File: src/rtl/riscv_bus_pkg.sv
// Shared definitions for responders on the CPU memory bus.
// Holds the UART register offsets, STATUS bit positions, the TX/RX state
// encodings and the write_mask polarity (1 = lane NOT written).
package riscv_bus_pkg;

  // Byte offsets inside the 16-byte UART window
  localparam logic [3:0] UART_TX_DATA = 4'h0;
  localparam logic [3:0] UART_RX_DATA = 4'h4;
  localparam logic [3:0] UART_STATUS  = 4'h8;
  localparam logic [3:0] UART_DIVISOR = 4'hC;

  // STATUS register bit positions
  localparam int STAT_TX_BUSY    = 0;
  localparam int STAT_TX_FULL    = 1;
  localparam int STAT_TX_EMPTY   = 2;
  localparam int STAT_RX_VALID   = 3;
  localparam int STAT_RX_OVERRUN = 4;

  // A write_mask bit at this value means the byte lane is left untouched
  localparam logic LANE_MASKED = 1'b1;

  typedef enum logic [1:0] {TX_IDLE, TX_START, TX_DATA, TX_STOP} tx_state_t;
  typedef enum logic [1:0] {RX_IDLE, RX_START, RX_DATA, RX_STOP} rx_state_t;

endpackage

File: src/rtl/bus_uart_responder_sync_fifo.sv
// sync_fifo: small single-clock FIFO with first-word fall-through head.
// Ports: clk, rst_n (async active-low), push/push_data, pop, head (current
// oldest entry), full, empty. A push while full is dropped; a pop while
// empty is ignored; push and pop in the same cycle are both honoured.
module sync_fifo #(
  parameter int WIDTH = 8,
  parameter int DEPTH = 4
) (
  input  logic             clk,
  input  logic             rst_n,
  input  logic             push,
  input  logic [WIDTH-1:0] push_data,
  input  logic             pop,
  output logic [WIDTH-1:0] head,
  output logic             full,
  output logic             empty
);

  localparam int AW = $clog2(DEPTH);
  localparam logic [AW:0] PTR_ONE = 1;

  logic [WIDTH-1:0] mem [DEPTH];
  logic [AW:0]      wr_ptr_reg;
  logic [AW:0]      rd_ptr_reg;
  logic             do_push;
  logic             do_pop;

  // Extra pointer MSB distinguishes full from empty when indices match
  assign empty   = (wr_ptr_reg == rd_ptr_reg);
  assign full    = (wr_ptr_reg[AW] != rd_ptr_reg[AW]) &&
                   (wr_ptr_reg[AW-1:0] == rd_ptr_reg[AW-1:0]);
  assign do_push = push && !full;
  assign do_pop  = pop && !empty;
  assign head    = mem[rd_ptr_reg[AW-1:0]];

  always_ff @(posedge clk) begin
    if (do_push) begin
      mem[wr_ptr_reg[AW-1:0]] <= push_data;
    end
  end

  always_ff @(posedge clk or negedge rst_n) begin
    if (!rst_n) begin
      wr_ptr_reg <= '0;
      rd_ptr_reg <= '0;
    end else begin
      if (do_push) wr_ptr_reg <= wr_ptr_reg + PTR_ONE;
      if (do_pop)  rd_ptr_reg <= rd_ptr_reg + PTR_ONE;
    end
  end

endmodule

File: src/rtl/bus_uart_responder.sv
// bus_uart_responder: memory-mapped UART on the CPU shared memory bus.
// Ports: clk, reset_n (async active-low); bus side address, data_in,
// write_mask (1 = lane not written), bus_enable, write_enable, data_out
// (zero when not selected); serial uart_tx (idle high), uart_rx (async);
// tx_empty_irq (high while TX FIFO empty and shifter idle).
module bus_uart_responder
  import riscv_bus_pkg::*;
#(
  parameter logic [15:0] BASE_ADDRESS = 16'h8040,
  parameter int          TX_DEPTH     = 4,
  parameter logic [15:0] DIV_RESET    = 16'd104
) (
  input  logic        clk,
  input  logic        reset_n,
  input  logic [15:0] address,
  input  logic [31:0] data_in,
  input  logic [3:0]  write_mask,
  output logic [31:0] data_out,
  input  logic        bus_enable,
  input  logic        write_enable,
  output logic        uart_tx,
  input  logic        uart_rx,
  output logic        tx_empty_irq
);

  // ---------------- bus decode ----------------
  logic        bus_en_q_reg;
  logic        sel;
  logic        commit;
  logic [3:0]  reg_off;
  logic        wr_tx, rx_read, ovr_clr;
  logic        unused_bits;

  assign sel     = bus_enable && (address[15:4] == BASE_ADDRESS[15:4]);
  // Side effects fire once, on the first cycle of a bus_enable high period
  assign commit  = sel && !bus_en_q_reg;
  assign reg_off = {address[3:2], 2'b00};
  assign wr_tx   = commit && write_enable && (reg_off == UART_TX_DATA) &&
                   (write_mask[0] != LANE_MASKED);
  assign rx_read = commit && !write_enable && (reg_off == UART_RX_DATA);
  assign ovr_clr = commit && write_enable && (reg_off == UART_STATUS) &&
                   (write_mask[0] != LANE_MASKED) && data_in[STAT_RX_OVERRUN];
  assign unused_bits = ^{address[1:0], data_in[31:16], write_mask[3:2]};

  // ---------------- divisor ----------------
  logic [15:0] div_reg, div_eff, bit_reload, half_reload;

  always_ff @(posedge clk or negedge reset_n) begin
    if (!reset_n) begin
      bus_en_q_reg <= 1'b0;
      div_reg      <= DIV_RESET;
    end else begin
      bus_en_q_reg <= bus_enable;
      if (commit && write_enable && reg_off == UART_DIVISOR) begin
        if (write_mask[0] != LANE_MASKED) div_reg[7:0]  <= data_in[7:0];
        if (write_mask[1] != LANE_MASKED) div_reg[15:8] <= data_in[15:8];
      end
    end
  end

  // 0 and 1 both mean one clock per bit; counters reload at bit boundaries,
  // so a divisor change mid-frame applies from the next bit on.
  assign div_eff     = (div_reg < 16'd2) ? 16'd1 : div_reg;
  assign bit_reload  = div_eff - 16'd1;
  assign half_reload = ((div_eff >> 1) == 16'd0) ? 16'd0 : (div_eff >> 1) - 16'd1;

  // ---------------- TX path ----------------
  logic       fifo_pop, fifo_full, fifo_empty;
  logic [7:0] fifo_head;

  sync_fifo #(.WIDTH(8), .DEPTH(TX_DEPTH)) u_tx_fifo (
    .clk       (clk),
    .rst_n     (reset_n),
    .push      (wr_tx),
    .push_data (data_in[7:0]),
    .pop       (fifo_pop),
    .head      (fifo_head),
    .full      (fifo_full),
    .empty     (fifo_empty)
  );

  tx_state_t   tx_state_reg, tx_state_next;
  logic [15:0] tx_cnt_reg;
  logic [7:0]  tx_shift_reg;
  logic [2:0]  tx_bit_reg;
  logic        tx_tick, tx_busy, tx_empty;

  assign tx_tick = (tx_cnt_reg == 16'd0);

  always_ff @(posedge clk or negedge reset_n) begin
    if (!reset_n) tx_state_reg <= TX_IDLE;
    else          tx_state_reg <= tx_state_next;
  end

  always_comb begin
    tx_state_next = tx_state_reg;
    case (tx_state_reg)
      TX_IDLE:  if (!fifo_empty) tx_state_next = TX_START;
      TX_START: if (tx_tick) tx_state_next = TX_DATA;
      TX_DATA:  if (tx_tick && tx_bit_reg == 3'd7) tx_state_next = TX_STOP;
      TX_STOP:  if (tx_tick) tx_state_next = TX_IDLE;
      default:  tx_state_next = TX_IDLE;
    endcase
  end

  always_comb begin
    uart_tx  = 1'b1;
    tx_busy  = (tx_state_reg != TX_IDLE);
    fifo_pop = (tx_state_reg == TX_IDLE) && !fifo_empty;
    case (tx_state_reg)
      TX_START: uart_tx = 1'b0;
      TX_DATA:  uart_tx = tx_shift_reg[0];
      default:  uart_tx = 1'b1;
    endcase
  end

  always_ff @(posedge clk or negedge reset_n) begin
    if (!reset_n) begin
      tx_cnt_reg   <= '0;
      tx_shift_reg <= '0;
      tx_bit_reg   <= '0;
    end else if (tx_state_reg == TX_IDLE) begin
      if (!fifo_empty) begin
        tx_shift_reg <= fifo_head;
        tx_cnt_reg   <= bit_reload;
        tx_bit_reg   <= 3'd0;
      end
    end else if (tx_tick) begin
      tx_cnt_reg <= bit_reload;
      if (tx_state_reg == TX_DATA) begin
        tx_shift_reg <= {1'b0, tx_shift_reg[7:1]};
        tx_bit_reg   <= tx_bit_reg + 3'd1;
      end
    end else begin
      tx_cnt_reg <= tx_cnt_reg - 16'd1;
    end
  end

  assign tx_empty     = fifo_empty && !tx_busy;
  assign tx_empty_irq = tx_empty;

  // ---------------- RX path ----------------
  logic [1:0]  rx_sync_reg;
  logic        rx_prev_reg, rx_s, rx_fall, rx_tick, rx_done;
  rx_state_t   rx_state_reg, rx_state_next;
  logic [15:0] rx_cnt_reg;
  logic [7:0]  rx_shift_reg, rx_byte_reg;
  logic [2:0]  rx_bit_reg;
  logic        rx_valid_reg, rx_overrun_reg;

  assign rx_s    = rx_sync_reg[1];
  assign rx_fall = rx_prev_reg && !rx_s;
  assign rx_tick = (rx_cnt_reg == 16'd0);

  always_ff @(posedge clk or negedge reset_n) begin
    if (!reset_n) rx_state_reg <= RX_IDLE;
    else          rx_state_reg <= rx_state_next;
  end

  always_comb begin
    rx_state_next = rx_state_reg;
    case (rx_state_reg)
      RX_IDLE:  if (rx_fall) rx_state_next = RX_START;
      // Line back high at the start-bit midpoint: treat as a glitch
      RX_START: if (rx_tick) rx_state_next = rx_s ? RX_IDLE : RX_DATA;
      RX_DATA:  if (rx_tick && rx_bit_reg == 3'd7) rx_state_next = RX_STOP;
      RX_STOP:  if (rx_tick) rx_state_next = RX_IDLE;
      default:  rx_state_next = RX_IDLE;
    endcase
  end

  // A low stop sample is a framing error: the byte is simply not stored
  always_comb begin
    rx_done = (rx_state_reg == RX_STOP) && rx_tick && rx_s;
  end

  always_ff @(posedge clk or negedge reset_n) begin
    if (!reset_n) begin
      rx_sync_reg    <= 2'b11;
      rx_prev_reg    <= 1'b1;
      rx_cnt_reg     <= '0;
      rx_shift_reg   <= '0;
      rx_bit_reg     <= '0;
      rx_byte_reg    <= '0;
      rx_valid_reg   <= 1'b0;
      rx_overrun_reg <= 1'b0;
    end else begin
      rx_sync_reg <= {rx_sync_reg[0], uart_rx};
      rx_prev_reg <= rx_s;
      if (rx_state_reg == RX_IDLE) begin
        if (rx_fall) begin
          rx_cnt_reg <= half_reload;
          rx_bit_reg <= 3'd0;
        end
      end else if (rx_tick) begin
        rx_cnt_reg <= bit_reload;
        if (rx_state_reg == RX_DATA) begin
          rx_shift_reg <= {rx_s, rx_shift_reg[7:1]};
          rx_bit_reg   <= rx_bit_reg + 3'd1;
        end
      end else begin
        rx_cnt_reg <= rx_cnt_reg - 16'd1;
      end

      // A read coinciding with completion consumes the old byte, so the
      // new one lands as fresh data rather than as an overrun.
      if (rx_done) begin
        rx_byte_reg  <= rx_shift_reg;
        rx_valid_reg <= 1'b1;
      end else if (rx_read) begin
        rx_valid_reg <= 1'b0;
      end

      if (rx_done && rx_valid_reg && !rx_read) rx_overrun_reg <= 1'b1;
      else if (ovr_clr)                        rx_overrun_reg <= 1'b0;
    end
  end

  // ---------------- read mux ----------------
  logic [4:0] status;

  always_comb begin
    status                  = '0;
    status[STAT_TX_BUSY]    = tx_busy;
    status[STAT_TX_FULL]    = fifo_full;
    status[STAT_TX_EMPTY]   = tx_empty;
    status[STAT_RX_VALID]   = rx_valid_reg;
    status[STAT_RX_OVERRUN] = rx_overrun_reg;
  end

  always_comb begin
    data_out = '0;
    if (sel) begin
      case (reg_off)
        UART_RX_DATA: data_out = {23'b0, rx_valid_reg, rx_byte_reg};
        UART_STATUS:  data_out = {27'b0, status};
        UART_DIVISOR: data_out = {16'b0, div_reg};
        default:      data_out = '0;
      endcase
    end
  end

endmodule

File: config.mk
export PLATFORM = asap7
export DESIGN_NAME = bus_uart_responder
export DESIGN_NICKNAME = d
export VERILOG_FILES = /design/src/rtl/riscv_bus_pkg.sv /design/src/rtl/bus_uart_responder_sync_fifo.sv /design/src/rtl/bus_uart_responder.sv
export SDC_FILE = /design/constraint.sdc
export NUM_CORES = 1
export LEC_CHECK = 0
export ABC_AREA = 1
export BUFFER_PORTS_ARGS = -buffer_cell BUFx2_ASAP7_75t_R
export CAP_MARGIN = 15
export CORE_MARGIN = 3
export CORE_UTILIZATION = 30
export CORNER = BC
export DETAILED_ROUTE_END_ITERATION = 10
export SLEW_MARGIN = 30
export SYNTH_ARGS = -nofsm -noshare
export SYNTH_HDL_FRONTEND = slang
export SYNTH_SLANG_ARGS = --single-unit
File: constraint.sdc
# times in ps, capacitances in fF
create_clock -name clk -period 207 [get_ports clk]
set_input_delay 10.35 -clock clk [delete_from_list [all_inputs] [get_ports clk]]
set_output_delay 10.35 -clock clk [all_outputs]
set_load 2 [all_outputs]
### Yosys cells after proc, flatten, opt, wreduce, memory -nomap -nowiden

Memories as Yosys holds them, arrays and structs flattened.
Cells that the tools add are included.

| operators by class | value |
|---|---|
| mux-type cells | 40 |
| equality and inequality tests | 23 |
| add/subtract/negate cells | 8 |
| bitwise gates (word level) | 3 |
| reduce and logical (&&, ||, !) cells | 50 |
| order comparisons | 1 |

Operators by type and width:

| kind | number |
|---|---|
| $mux 16 | 8 |
| $logic_not 16->1 | 3 |
| $pmux 16 s3 | 1 |
| $sub 16x1->16 const B | 3 |
| $mux 32 | 1 |
| $mux 8 | 4 |
| $mux 3 | 8 |
| $logic_and 1x1->1 | 23 |
| $mux 2 | 9 |
| $lt 16x2->1 const B | 1 |
| $ne 2x2->1 const B | 8 |
| $pmux 2 s4 | 2 |
| $sub 15x1->16 const B | 1 |
| $reduce_bool 2->1 | 7 |
| $add 3x1->3 const B | 4 |
| $eq 12x12->1 const B | 1 |
| $eq 2x2->1 const B | 6 |
| $reduce_and 3->1 | 3 |
| $reduce_and 4->1 | 2 |
| $logic_not 1->1 | 7 |
| $eq 2x1->1 const B | 3 |
| $eq 3x3->1 const B | 2 |
| $mux 1 | 6 |
| $logic_not 2->1 | 2 |
| 7 further kinds | 10 |

| storage, ports and cells | value |
|---|---|
| bits in registers | 94 |
| word-level logic and storage cells | 144 |
| memory bits (writable) | 32 |
| memories | 1 |
| output and inout bits | 34 |
| input port bits | 57 |

Memories:

| memory | words | bits a word | read ports | clocked after memory_dff | write ports | RTL line | text |
|---|---|---|---|---|---|---|---|
| u_tx_fifo.mem | 4 | 8 | 1 | 0 | 1 | bus_uart_responder_sync_fifo.sv:22 | `logic [WIDTH-1:0] mem [DEPTH];` |

### Longest topological paths before layout

Gate-level depths: netlist of the first run.

| logic depth | value |
|---|---|
| word-level depth | 9 |
| mapped depth | 12 |
| depth with buffers taken out | 11 |

### Hierarchy

Synthesis of the first run repeated with hierarchy kept, for this count alone.

| unflattened totals | value |
|---|---|
| cell total of the unflattened synthesis | 998 |
| area, all modules | 132.430 um^2 |

By module, submodules not included:

| module | area each (um^2) | seq. area each (um^2) | instances | cells an instance |
|---|---|---|---|---|
| bus_uart_responder | 96.257 | 33.359 | 1 | 735 |
| sync_fifo | 36.173 | 11.606 | 1 | 263 |

### Worst setup path after synthesis of the first run

No wires, ideal clock.

| timing path | value |
|---|---|
| kind | register -> register |
| start | register div_reg[2] |
| end | register rx_cnt_reg[14] |
| setup time | 15.1 ps |
| cell stages (with the launch flop) | 11 |
| path slack | -30.9 ps |
| arrival | 222.8 ps |
| cell sequence | DFFASRHQNx1 > NAND2x2 > NOR2x2 > NAND2x2 > OAI21x1 > BUFx6f > OAI21x1 > AOI21x1 > NOR2x1 > OAI21x1 > NAND2x1 |

| on the way | value |
|---|---|
| word-level cells in the longest chain between the ends | 6 |

Ends and longest elaborated chain:

| item | RTL line | text |
|---|---|---|
| from (decl) | bus_uart_responder.sv:46 | `logic [15:0] div_reg, div_eff, bit_reload, half_reload;` |
| from (signal assigned) | bus_uart_responder.sv:55 | `if (write_mask[0] != LANE_MASKED) div_reg[7:0] <= data_in[7:0];` |
| $lt 16x2->1 | bus_uart_responder.sv:63 | `assign div_eff = (div_reg < 16'd2) ? 16'd1 : div_reg;` |
| $mux 16 (*) | bus_uart_responder.sv:63 |  |
| $sub 15x1->16 / $logic_not 16->1 (equally long branches) | bus_uart_responder.sv:65 | `assign half_reload = ((div_eff >> 1) == 16'd0) ? 16'd0 : (div_eff >> 1) - 16'd1;` |
| $mux 16 | bus_uart_responder.sv:65 |  |
| $mux 16 | bus_uart_responder.sv:191 | `if (rx_fall) begin` |
| $mux 16 (*) | bus_uart_responder.sv:190 | `if (rx_state_reg == RX_IDLE) begin` |
| to (signal assigned) | bus_uart_responder.sv:192 | `rx_cnt_reg <= half_reload;` |
| to (signal assigned) | bus_uart_responder.sv:196 | `rx_cnt_reg <= bit_reload;` |
| to (signal assigned) | bus_uart_responder.sv:202 | `rx_cnt_reg <= rx_cnt_reg - 16'd1;` |
| to (decl) | bus_uart_responder.sv:146 | `logic [15:0] rx_cnt_reg;` |

Mark *: on every way between the ends. The rest lies on a longest branch, timed or not. The select of a mux whose other input is x is not followed.
A chain may end at the register's enable or synchronous reset.

### Worst setup path in the final report of the first run

| timing path | value |
|---|---|
| start | register u_tx_fifo.wr_ptr_reg[1] |
| end | output port data_out[2] |

| on the way | value |
|---|---|
| word-level cells in the longest chain between the ends | 4 |

Ends and longest elaborated chain:

| item | RTL line | text |
|---|---|---|
| from (decl) | bus_uart_responder_sync_fifo.sv:23 | `logic [AW:0] wr_ptr_reg;` |
| from (signal assigned) | bus_uart_responder_sync_fifo.sv:47 | `if (do_push) wr_ptr_reg <= wr_ptr_reg + PTR_ONE;` |
| $eq 3x3->1 | bus_uart_responder_sync_fifo.sv:29 | `assign empty = (wr_ptr_reg == rd_ptr_reg);` |
| $logic_and 1x1->1 | bus_uart_responder.sv:139 | `assign tx_empty = fifo_empty && !tx_busy;` |
| $pmux 16 s3 | bus_uart_responder.sv:234 | `case (reg_off)` |
| $mux 32 | bus_uart_responder.sv:233 | `if (sel) begin` |
| to (decl) | bus_uart_responder.sv:18 | `output logic [31:0] data_out,` |

No other way between the ends.

==> impl_results.md, run 1 <==
- Worst R2R Start: u_tx_fifo.wr_ptr_reg[1]
- Nets: 1420
- Worst Setup Path Type: reg -> out
- Site Rows: 75
- Asr flop ratio synth: 74.6%
- Worst hold margin: 2.71 ps
- First-pass GRT wire length: 4650 um
- Total track usage: 5.06%
- Status: finished with violations
- Final setup violation count: 99
- Area growth, synth to finish: 33.8%
- Delay-heaviest family, CP: flip-flops
- Worst Skew: 5.86 ps
- Die area: 712 um2
- CP arrival: 236 ps
- CP max stage cell: DFFASRHQNx1
- Skew-Pair Late Insertion Delay: 64 ps
- HP Class: in -> async
- YS warnings: 1
- WL final: 3010 um
- Post-synthesis compound-gate area fraction: 20.8%
- PortBufs: 54
- Largest family of logic cells by synthesized area: simple AND/OR/NAND/NOR gates
- Clk root buf: BUFx4
- Fin. Hold Viols: 0
- Post-synth cell types: 39
- Post-synthesis adder-cell area fraction: 0%
- Slew @ Worst Pin: 116 ps
- M3 WL: 1520 um
- Antenna Nets Post-Route: 0
- Filler cells: 1984
- Clock Sinks: 126
- RSZ-0062 raised after global routing: true
- Area post-placement: 149 um2
- Relative slew slack: 63.9%
- Leak: 123 nW
- DR vias: 9669
- Failing checks: negative setup slack
- Share of layout cells above drive strength 1: 37.4%
- Vias in the first global route: 8879
- Setup crit start: u_tx_fifo.wr_ptr_reg[1]
- WL M4: 229 um
- Drt pass-1 iters: 4
- TritonCTS Buffers: 17
- Pwr dens: 17100 mW/mm2
- DRC errors left: 0
- Die Y: 26.7 um
- Avg Cell Area, Syn: 0.129 um2
- Crit-path cells: XOR2x2, NOR2x1, AND2x4, BUFx6f, AO32x1, OA211x2, BUFx6f
- DR iter-0 viols: 157
- Htree depth: 4
- Post-Syn Instances: 992
- Clock transition at the registers of the reported paths: 12 ps
- Dpl hpwl: 2180 um
- Gpl congestion: 0.546
- Most frequent CP cell: BUFx6f
- Max FFs per register: 32
- Starting Density: 30.7%
- Slowest stage delay, CP: 45 ps
- Overall die width: 26.7 um
- Final instance area: 172 um2
- Worst path bufs/invs: 2
- Simple-Gate Fraction of Synth Area: 29.6%
- Fmax: 4.05 GHz
- Max cap viols: 0
- CP Data Required Time: 197 ps
- M2 Routed Length: 1180 um
- CP max FO: 2
- TritonCTS clock tree: done
- Tmin final: 247 ps
- Antenna fix cells: 0
- Post-Syn Area: 128 um2
- Crit share post-route: 119%
- Remaining global-route overflow: 0
- Boundary Pins: 91
- Pin count of the biggest net entering global routing: 27
- Final WS setup: -39.7 ps
- Crit end category: primary output
- Post-synthesis xor/xnor area fraction: 5.76%
- Top layer in use: M5
- CP startpoint kind: flop
- DR WL/cell: 1.97 um
- Max-slew violations: 0
- Vias/cell: 6.34
- Seq cells post-synth: 126
- Main flop type after synthesis: DFFASRHQNx1
- Worst-case clock buffer depth: 2
- Post-synthesis sequential area ratio: 35.1%
- Worst IR Drop VDD: 5910 uV
- Core area: 418 um2
==> where the power goes <==
| group | leakage, nW | internal [mW] | switching (mW) | total [mW] |
|---|---|---|---|---|
| combinational | 103 | 0.401 | 0.494 | 0.895 |
| clock | 5.29 | 0.707 | 0.417 | 1.12 |
| sequential | 15.1 | 0.858 | 0.0495 | 0.907 |
==> worst min-delay path, stage by stage <==
cell	delay, ps
BUFx2	10
BUFx2	11
BUFx2	11
BUFx2	18
BUFx3	25
==> repair_timing <==
item,in CTS,in global routing
setup buffers,30,29
setup endpoints to repair,76,102
endpoints found under the hold margin,93,0
resized for setup,68,61
pin swaps,41,49
hold buffers,76,0
gates cloned,3,7
==> through the flow <==
stage          power (mW)  std cells  util [%]  TNS (ps)  setup WS, ps
6_report             2.93       1526      41.1      -895         -39.7
5_1_grt              3.02       1526      41.1     -1557         -49.0
4_1_cts              2.93       1493      39.7      -311         -43.4
3_5_place_dp         1.76       1354      35.7      -198         -8.15
3_3_place_gp         1.75       1354      35.7     -99.7         -5.13
2_1_floorplan        1.59       1100         -     -1164         -27.4
==> routing by layer <==
layer	global-route usage [%]	up-vias
M2	11.5	5400
M6	0	0
M4	1.62	57
M1	-	3834
M5	1.30	0
M3	10.2	378
M7	0	-
==> final timing paths <==
path	to	slack (ps)	cells after the start
max	data_out[2]	-40	7
min	rx_valid_reg	3	5
max reg2reg	tx_cnt_reg[9]	-24	12
min reg2reg	rx_sync_reg[1]	31	1
max in group asynchronous	div_reg[6]	142	5
min in group clk	u_tx_fifo.mem[2][7]	5	5
==> synthesized netlist by cell type, types with 2 or more instances <==
cell type / n / area share [%]
OR2x2: 2 / 0.14
AND4x1: 2 / 0.16
INVx2: 4 / 0.18
OR5x1: 9 / 0.82
AO21x1: 122 / 8.3
BUFx6f: 3 / 0.34
INVx1: 112 / 3.8
NAND2x1: 128 / 8.7
NAND3x1: 55 / 6.9
AO32x1: 2 / 0.18
AOI22x1: 2 / 0.23
NOR2x2: 6 / 0.68
NOR2x1: 91 / 6.2
AOI21x1: 28 / 2.5
OA21x2: 19 / 1.5
XOR2x2: 32 / 4.0
DFFASRHQNx1: 94 / 28
OR4x1: 7 / 0.56
BUFx2: 55 / 3.1
XNOR2x2: 13 / 1.6
OAI21x1: 74 / 6.7
OAI22x1: 5 / 0.57
NAND3x2: 2 / 0.45
BUFx3: 14 / 0.95
AO22x1: 5 / 0.51
AND2x2: 24 / 1.6
AND3x1: 36 / 2.5
DFFHQNx1: 32 / 7.3
NAND2x2: 3 / 0.34
NOR3x1: 2 / 0.25
==> cell families (layout without fill, tap and decap cells) <==
group	count (synthesis)	count (layout)
compound gates	259	259
xor+xnor	46	46
buf+inv	190	466
flops	126	126
other cells	2	110
simple gates	369	369
==> cell type report <==
class / instances / area, um2 / share of cell area, %
Multi-Input combinational cell: 674 / 75.9 / 44.2
Sequential cell: 126 / 45.0 / 26.2
Timing Repair Buffer: 318 / 30.6 / 17.8
Inverter: 116 / 5.31 / 3.09
Clock buffer: 24 / 5.06 / 2.95
Tie cell: 110 / 4.81 / 2.80
Tap cell: 150 / 4.37 / 2.55
Clock inverter: 8 / 0.627 / 0.365
==> cells in the final DEF (no fill, tap or decap), types with 2 or more instances in the layout <==
cell,instances
NOR2x2,28
BUFx24,3
BUFx12f,7
AO32x1,2
INVx1,106
OAI22x1,5
BUFx6f,56
AND2x2,20
NOR2x1,69
AOI22x1,2
TIEHIx1,94
NAND3x1,46
OR2x2,2
NAND2x2,23
AND3x1,36
OR5x1,9
BUFx3,125
DFFHQNx1,32
INVx2,9
DFFASRHQNx1,94
TIELOx1,16
XOR2x2,32
NOR3x1,2
NAND2x1,108
OAI21x1,74
INVx3,6
AOI21x1,28
BUFx10,16
BUFx2,128
OR4x1,7
AO22x1,5
XNOR2x2,13
BUFx4f,5
AO21x1,122
AND2x4,4
INVx6,2
NAND3x2,11
OA21x2,19
Power figures use the tool's default switching activity.
==> run 2, diff against run 1 <==
Settings changed: CELL_PAD_IN_SITES_DETAIL_PLACEMENT set to 1, CELL_PAD_IN_SITES_GLOBAL_PLACEMENT set to 2, CTS_BUF_LIST set to BUFx2_ASAP7_75t_R, PLACE_DENSITY_LB_ADDON set to 0.1.
==> impl_results.md, run 2 (same netlist as run 1, synthesis figures left out) <==
- Vias in the first global route: 9233 (+4.0%)
- Clock Sinks: 126 (unchanged)
- Nets: 1432 (+0.85%)
- Share of layout cells above drive strength 1: 39.8% (+2.3 points)
- CP startpoint kind: flop
- Total Power: 2.36 mW (-20%)
- Antenna Nets Post-Route: 0 (unchanged)
- Max-slew violations: 0 (unchanged)
- Failing checks: negative setup slack
- CP max FO: 2 (unchanged)
- Fmax: 4.01 GHz (-1.1%)
- Area post-placement: 149 um2 (about the same)
- Util after Layout: 41.1% (about the same)
- Placement Setup Slack: -5.99 ps (+2.16 ps)
- Slowest stage delay, CP: 49 ps (+3 ps)
- WL final: 3460 um (+15%)
- Grt M4 use: 2.04% (+0.43 points)
- Worst Setup Path Type: reg -> out
- Crit-path cells: XOR2x2, NOR2x1, AND2x4, BUFx6f, AO32x1, OA211x2, BUFx3
- Status: finished with violations
- Setup crit start: u_tx_fifo.wr_ptr_reg[1]
- Total track usage: 5.90% (+0.83 points)
- Boundary Pins: 91 (unchanged)
- Crit share post-route: 121% (+1.4 points)
- FF-to-FF path depth: 12 (unchanged)
- Final WS setup: -42.6 ps (-2.86 ps)
- Worst R2R Start: u_tx_fifo.wr_ptr_reg[1]
- Worst path bufs/invs: 2 (unchanged)
- Gpl congestion: 0.539 (-1.3%)
- Dpl hpwl: 2460 um (+13%)
- Pin count of the biggest net entering global routing: 26 (-3.7%)
- Core area: 418 um2 (unchanged)
- Hold Path Origin: address[15]
- GRT M3 Usage: 11.5% (+1.3 points)
- Worst Skew: 6.26 ps (+0.393 ps)
- RR Endpoint: tx_bit_reg[2]
- Crit end category: primary output
- HP Class: in -> reg
- Final instance area: 172 um2 (about the same)
- DR iter-0 viols: 119 (-24%)
- TritonCTS Buffers: 17 (unchanged)
- Site Rows: 75 (unchanged)
- RSZ-0062 raised after global routing: true
- Die Y: 26.7 um (unchanged)
- Worst IR Drop VDD: 4560 uV (-23%)
- Max cap viols: 0 (unchanged)
- First-pass GRT wire length: 5200 um (+12%)
- CP arrival: 239 ps (+3 ps)
- Tmin final: 250 ps (+2.86 ps)
- Skew-Pair Late Insertion Delay: 64 ps (about the same)
- Commonest non-fill, non-tap cell in the layout: BUFx2
- DR WL/cell: 2.25 um (+14%)
- Vias/cell: 6.31 (-0.41%)
- Drt pass-1 iters: 4 (unchanged)
- Delay-heaviest family, CP: flip-flops
- Busiest grt layer: M2
- Hold Crit Endpoint: rx_overrun_reg
- Area growth, synth to finish: 33.8% (about the same)
- Starting Density: 30.7% (unchanged)
- Remaining global-route overflow: 0 (unchanged)
- DRC errors left: 0 (unchanged)
- DR vias: 9705 (+0.37%)
- PortBufs: 54 (unchanged)
- Commonest non-fill, non-tap cells in the layout: BUFx2, BUFx3, AO21x1
- Relative slew slack: 64.0% (+0.12 points)
- M2 Track Usage GR: 13.6% (+2.2 points)
- Antenna fix cells: 0 (unchanged)
- FF-to-FF setup slack: -26 ps (-2 ps)
- Max FFs per register: 32 (unchanged)
- Die area: 712 um2 (unchanged)
- Clock transition at the registers of the reported paths: 28 ps (+16 ps)
- Post-route setup TNS: -956 ps (-60.7 ps)
- CP Data Required Time: 197 ps (about the same)
- Htree depth: 4 (unchanged)
- Worst-case clock buffer depth: 2 (unchanged)
- Final setup violation count: 92 (-7.1%)
- TritonCTS clock tree: done
- Overall die width: 26.7 um (unchanged)
- Clk root buf: BUFx2
- CP max stage cell: DFFASRHQNx1
- Slew @ Worst Pin: 115 ps (-0.392 ps)
- WHS Path Cells: 9
- Leak: 122 nW (-0.72%)
- Pwr dens: 13700 mW/mm2 (-20%)
- Fin. Hold Viols: 0 (unchanged)
run 2: cell count changes in the layout (fill, tap and decap cells not counted), moves of 7 or more:
| cell | before | now |
|---|---|---|
| BUFx3 | 125 | 138 |
| BUFx2 | 128 | 149 |
| NAND2x2 | 23 | 30 |
| BUFx10 | 16 | 0 |
| BUFx6f | 56 | 47 |
run 2: stage by stage:
stage | std cells | hold WS, ps
6_report | 1538 | 6.82
5_1_grt | 1538 | 1.76
4_1_cts | 1510 | 0.0842
3_5_place_dp | 1354 | 11.7
3_3_place_gp | 1354 | 11.5
2_1_floorplan | 1100 | -15.4
run 2: layout make-up:
class                           instances  area (um2)
Timing Repair Buffer                  328        31.7
Tie cell                              110        4.81
Fill cell                            2670         246
Clock buffer                           19        1.39
Tap cell                              150        4.37
Multi-Input combinational cell        676        78.0
Clock inverter                         13       0.977
Sequential cell                       126        45.0
Inverter                              116        5.42
run 2: repair_timing:
item                                    in CTS  in global routing
endpoints found under the hold margin       99                  3
cloned                                      12                  2
endpoints found under the setup margin      91                122
resized for setup                          105                 75
pin swaps                                   64                 57
hold buffers                                84                  2
setup buffers                               29                 31
run 2: worst max path at each step:
stage	end	slack, ps	depth (start not counted)
floorplan	rx_cnt_reg[14]	-27	11
global placement	u_tx_fifo.mem[1][1]	-5	8
detailed placement	u_tx_fifo.mem[1][1]	-6	8
CTS	data_out[2]	-51	7
global route	data_out[2]	-59	7
finish	data_out[2]	-43	7
run 2: worst register-to-register path, delay by kind of cell, from the launching register on:
family          cells  stage delay (ps)
simple gates        6               75
buf+inv             4               60
flops               1               49
xor+xnor            1               25
compound gates      1                9
run 2: per-layer routing:
layer  wire length [um]  part of all wire, %
M2                 1490                   43
M3                 1670                   48
M4                  208                  6.0
M5                   87                  2.5
M6                    0                    0
M7                    0                    0
run 2: report_power, final:
| group | switching, mW | leakage [nW] | total [mW] | internal [mW] |
|---|---|---|---|---|
| Combinational | 0.504 | 106 | 0.914 | 0.409 |
| Clock | 0.384 | 1.49 | 0.541 | 0.157 |
| Sequential | 0.0507 | 15.1 | 0.901 | 0.850 |
| Total | 0.939 | 122 | 2.36 | 1.42 |
==> run 3, diff against run 2 <==
==> constraint.sdc (replaced) <==
# times in ps, capacitances in fF
create_clock -name clk -period 207 [get_ports clk]
set_input_delay 10.35 -clock clk [delete_from_list [all_inputs] [get_ports clk]]
set_output_delay 10.35 -clock clk [all_outputs]
set_load 0.5 [all_outputs]
==> impl_results.md, run 3 (same netlist as run 1, synthesis figures left out) <==
- Crit-path cells: XOR2x2, NOR2x1, AND2x4, BUFx6f, AO32x1, OA211x2, BUFx3
- Slew @ Worst Pin: 117 ps (+2.22 ps)
- Leak: 119 nW (-2.8%)
- Total Power: 2.35 mW (-0.27%)
- CP startpoint kind: flop
- Pwr dens: 13800 mW/mm2 (+0.77%)
- Area growth, synth to finish: 32.4%
- Slowest stage delay, CP: 49 ps (about the same)
- Relative slew slack: 63.3% (-0.69 points)
- Overall die width: 26.7 um (unchanged)
- Antenna fix cells: 0 (unchanged)
- Worst IR Drop VDD: 5400 uV (+18%)
- Dpl hpwl: 2450 um (-0.67%)
- Setup crit start: u_tx_fifo.wr_ptr_reg[1]
- CP arrival: 242 ps (+2 ps)
- Final setup violation count: 90 (-2.2%)
- Fmax: 3.97 GHz (-0.97%)
- Vias/cell: 6.34 (+0.54%)
- Fin. Hold Viols: 0 (unchanged)
- Antenna Nets Post-Route: 0 (unchanged)
- Tmin final: 252 ps (+2.45 ps)
- Drt pass-1 iters: 4 (unchanged)
- TritonCTS Buffers: 17 (unchanged)
- Failing checks: negative setup slack
- Share of layout cells above drive strength 1: 39.5% (-0.28 points)
- Vias in the first global route: 9223 (-0.11%)
- Die Y: 26.7 um (unchanged)
- Clk root buf: BUFx2
- Worst Setup Path Type: reg -> out
- Worst-case clock buffer depth: 2 (unchanged)
- Worst Skew: 5.45 ps (-0.808 ps)
- PortBufs: 54 (unchanged)
- Total track usage: 5.87% (-0.030 points)
- Remaining global-route overflow: 0 (unchanged)
- Core area: 418 um2 (unchanged)
- Status: finished with violations
- DRC errors left: 0 (unchanged)
- CP max FO: 2 (unchanged)
- Skew-Pair Late Insertion Delay: 65 ps (about the same)
- Commonest non-fill, non-tap cells in the layout: BUFx2, AO21x1, BUFx3
- Boundary Pins: 91 (unchanged)
- RSZ-0062 raised after global routing: true
- Max-slew violations: 0 (unchanged)
- HP Class: in -> reg
- DR WL/cell: 2.24 um (-0.38%)
- CP Data Required Time: 197 ps (about the same)
- WL final: 3430 um (-0.90%)
- Placement Setup Slack: -6.33 ps (-0.335 ps)
- Htree depth: 4 (unchanged)
- Worst path bufs/invs: 2 (unchanged)
- Pin count of the biggest net entering global routing: 26 (unchanged)
- Gpl congestion: 0.539 (about the same)
- TritonCTS clock tree: done
- CP max stage cell: DFFASRHQNx1
- Starting Density: 30.7% (unchanged)
- DR vias: 9707 (+0.021%)
- DR iter-0 viols: 153 (+29%)
- Max FFs per register: 32 (unchanged)
- Commonest non-fill, non-tap cell in the layout: BUFx2
- Worst R2R Start: tx_cnt_reg[1]
- Post-route setup TNS: -822 ps (+133 ps)
- Crit end category: primary output
- Die area: 712 um2 (unchanged)
- Crit share post-route: 122% (+1.2 points)
- Max cap viols: 0 (unchanged)
- Site Rows: 75 (unchanged)
- Hold Path Origin: write_enable
- Clock transition at the registers of the reported paths: 27 ps (about the same)
- Worst hold margin: 8.51 ps (+1.68 ps)
- Nets: 1424 (-0.56%)
- Delay-heaviest family, CP: flip-flops
- Clock Sinks: 126 (unchanged)
- First-pass GRT wire length: 5170 um (-0.48%)
- Final WS setup: -45.0 ps (-2.45 ps)
[run 3: changes by cell type in the layout (fill, tap and decap cells not counted), moves of 3 or more]
cell and change:
BUFx6f +4, BUFx12f -7, NAND3x1 -3, BUFx3 -17
BUFx2 +10, INVx5 -3, NAND3x2 +3
[run 3: layer usage]
metal  GRT usage (%)  vias to the layer above  wire [um]
M1                 -                     3840          -
M2              13.6                     5537       1500
M3              11.5                      273       1650
M4              1.92                       57        206
M5              1.53                        0         77
M6                 0                        0          0
M7                 0                        -          0
[run 3: per-stage QoR]
stage	utilization (%)	instance area [um2]	std cells
after CTS	39.7	166	1516
after detailed placement	35.7	149	1354
after global routing	40.7	170	1530
after floorplan	-	136	1100
after global placement	35.7	149	1354
final	40.7	170	1530
[run 3: cell type report]
cell class / count / area [um2]
clock buffer: 18 / 1.31
clock inverter: 14 / 1.02
fill: 2678 / 248
inverter: 116 / 5.35
multi-input combinational: 676 / 78.1
sequential: 126 / 45.0
tap: 150 / 4.37
tie: 110 / 4.81
timing repair buffer: 320 / 29.8
[run 3: what timing repair did]
item                       4_1_cts  5_1_grt
gates resized for setup         90       61
cloned                          11        3
pin swaps                       54       72
setup endpoints to repair       92      120
hold endpoints to repair       104        0
setup buffers                   30       14
hold buffers                    90        0
[run 3: power breakdown]
part / switching (mW) / internal, mW
Clock: 0.388 / 0.151
Combinational: 0.499 / 0.411
Sequential: 0.0498 / 0.850
[run 3: path summary, 6_finish.rpt]
| check | to | slack, ps | cells past startpoint |
|---|---|---|---|
| max | data_out[2] | -45 | 7 |
| min | u_tx_fifo.wr_ptr_reg[1] | 9 | 7 |
| max reg2reg | tx_state_reg[0] | -14 | 8 |
| min reg2reg | rx_sync_reg[1] | 34 | 1 |
| max in group asynchronous | div_reg[3] | 135 | 6 |
| min in group asynchronous | div_reg[11] | 11 | 6 |
[run 3: worst register-to-register path, stage by stage, from the launching register on]
cell and delay (ps):
DFFASRHQNx1 48, AND4x2 32, NAND3x1 13, NOR2x1 14
NAND2x1 10, OAI21x1 34, BUFx3 26, NAND2x2 7
XOR2x2 24
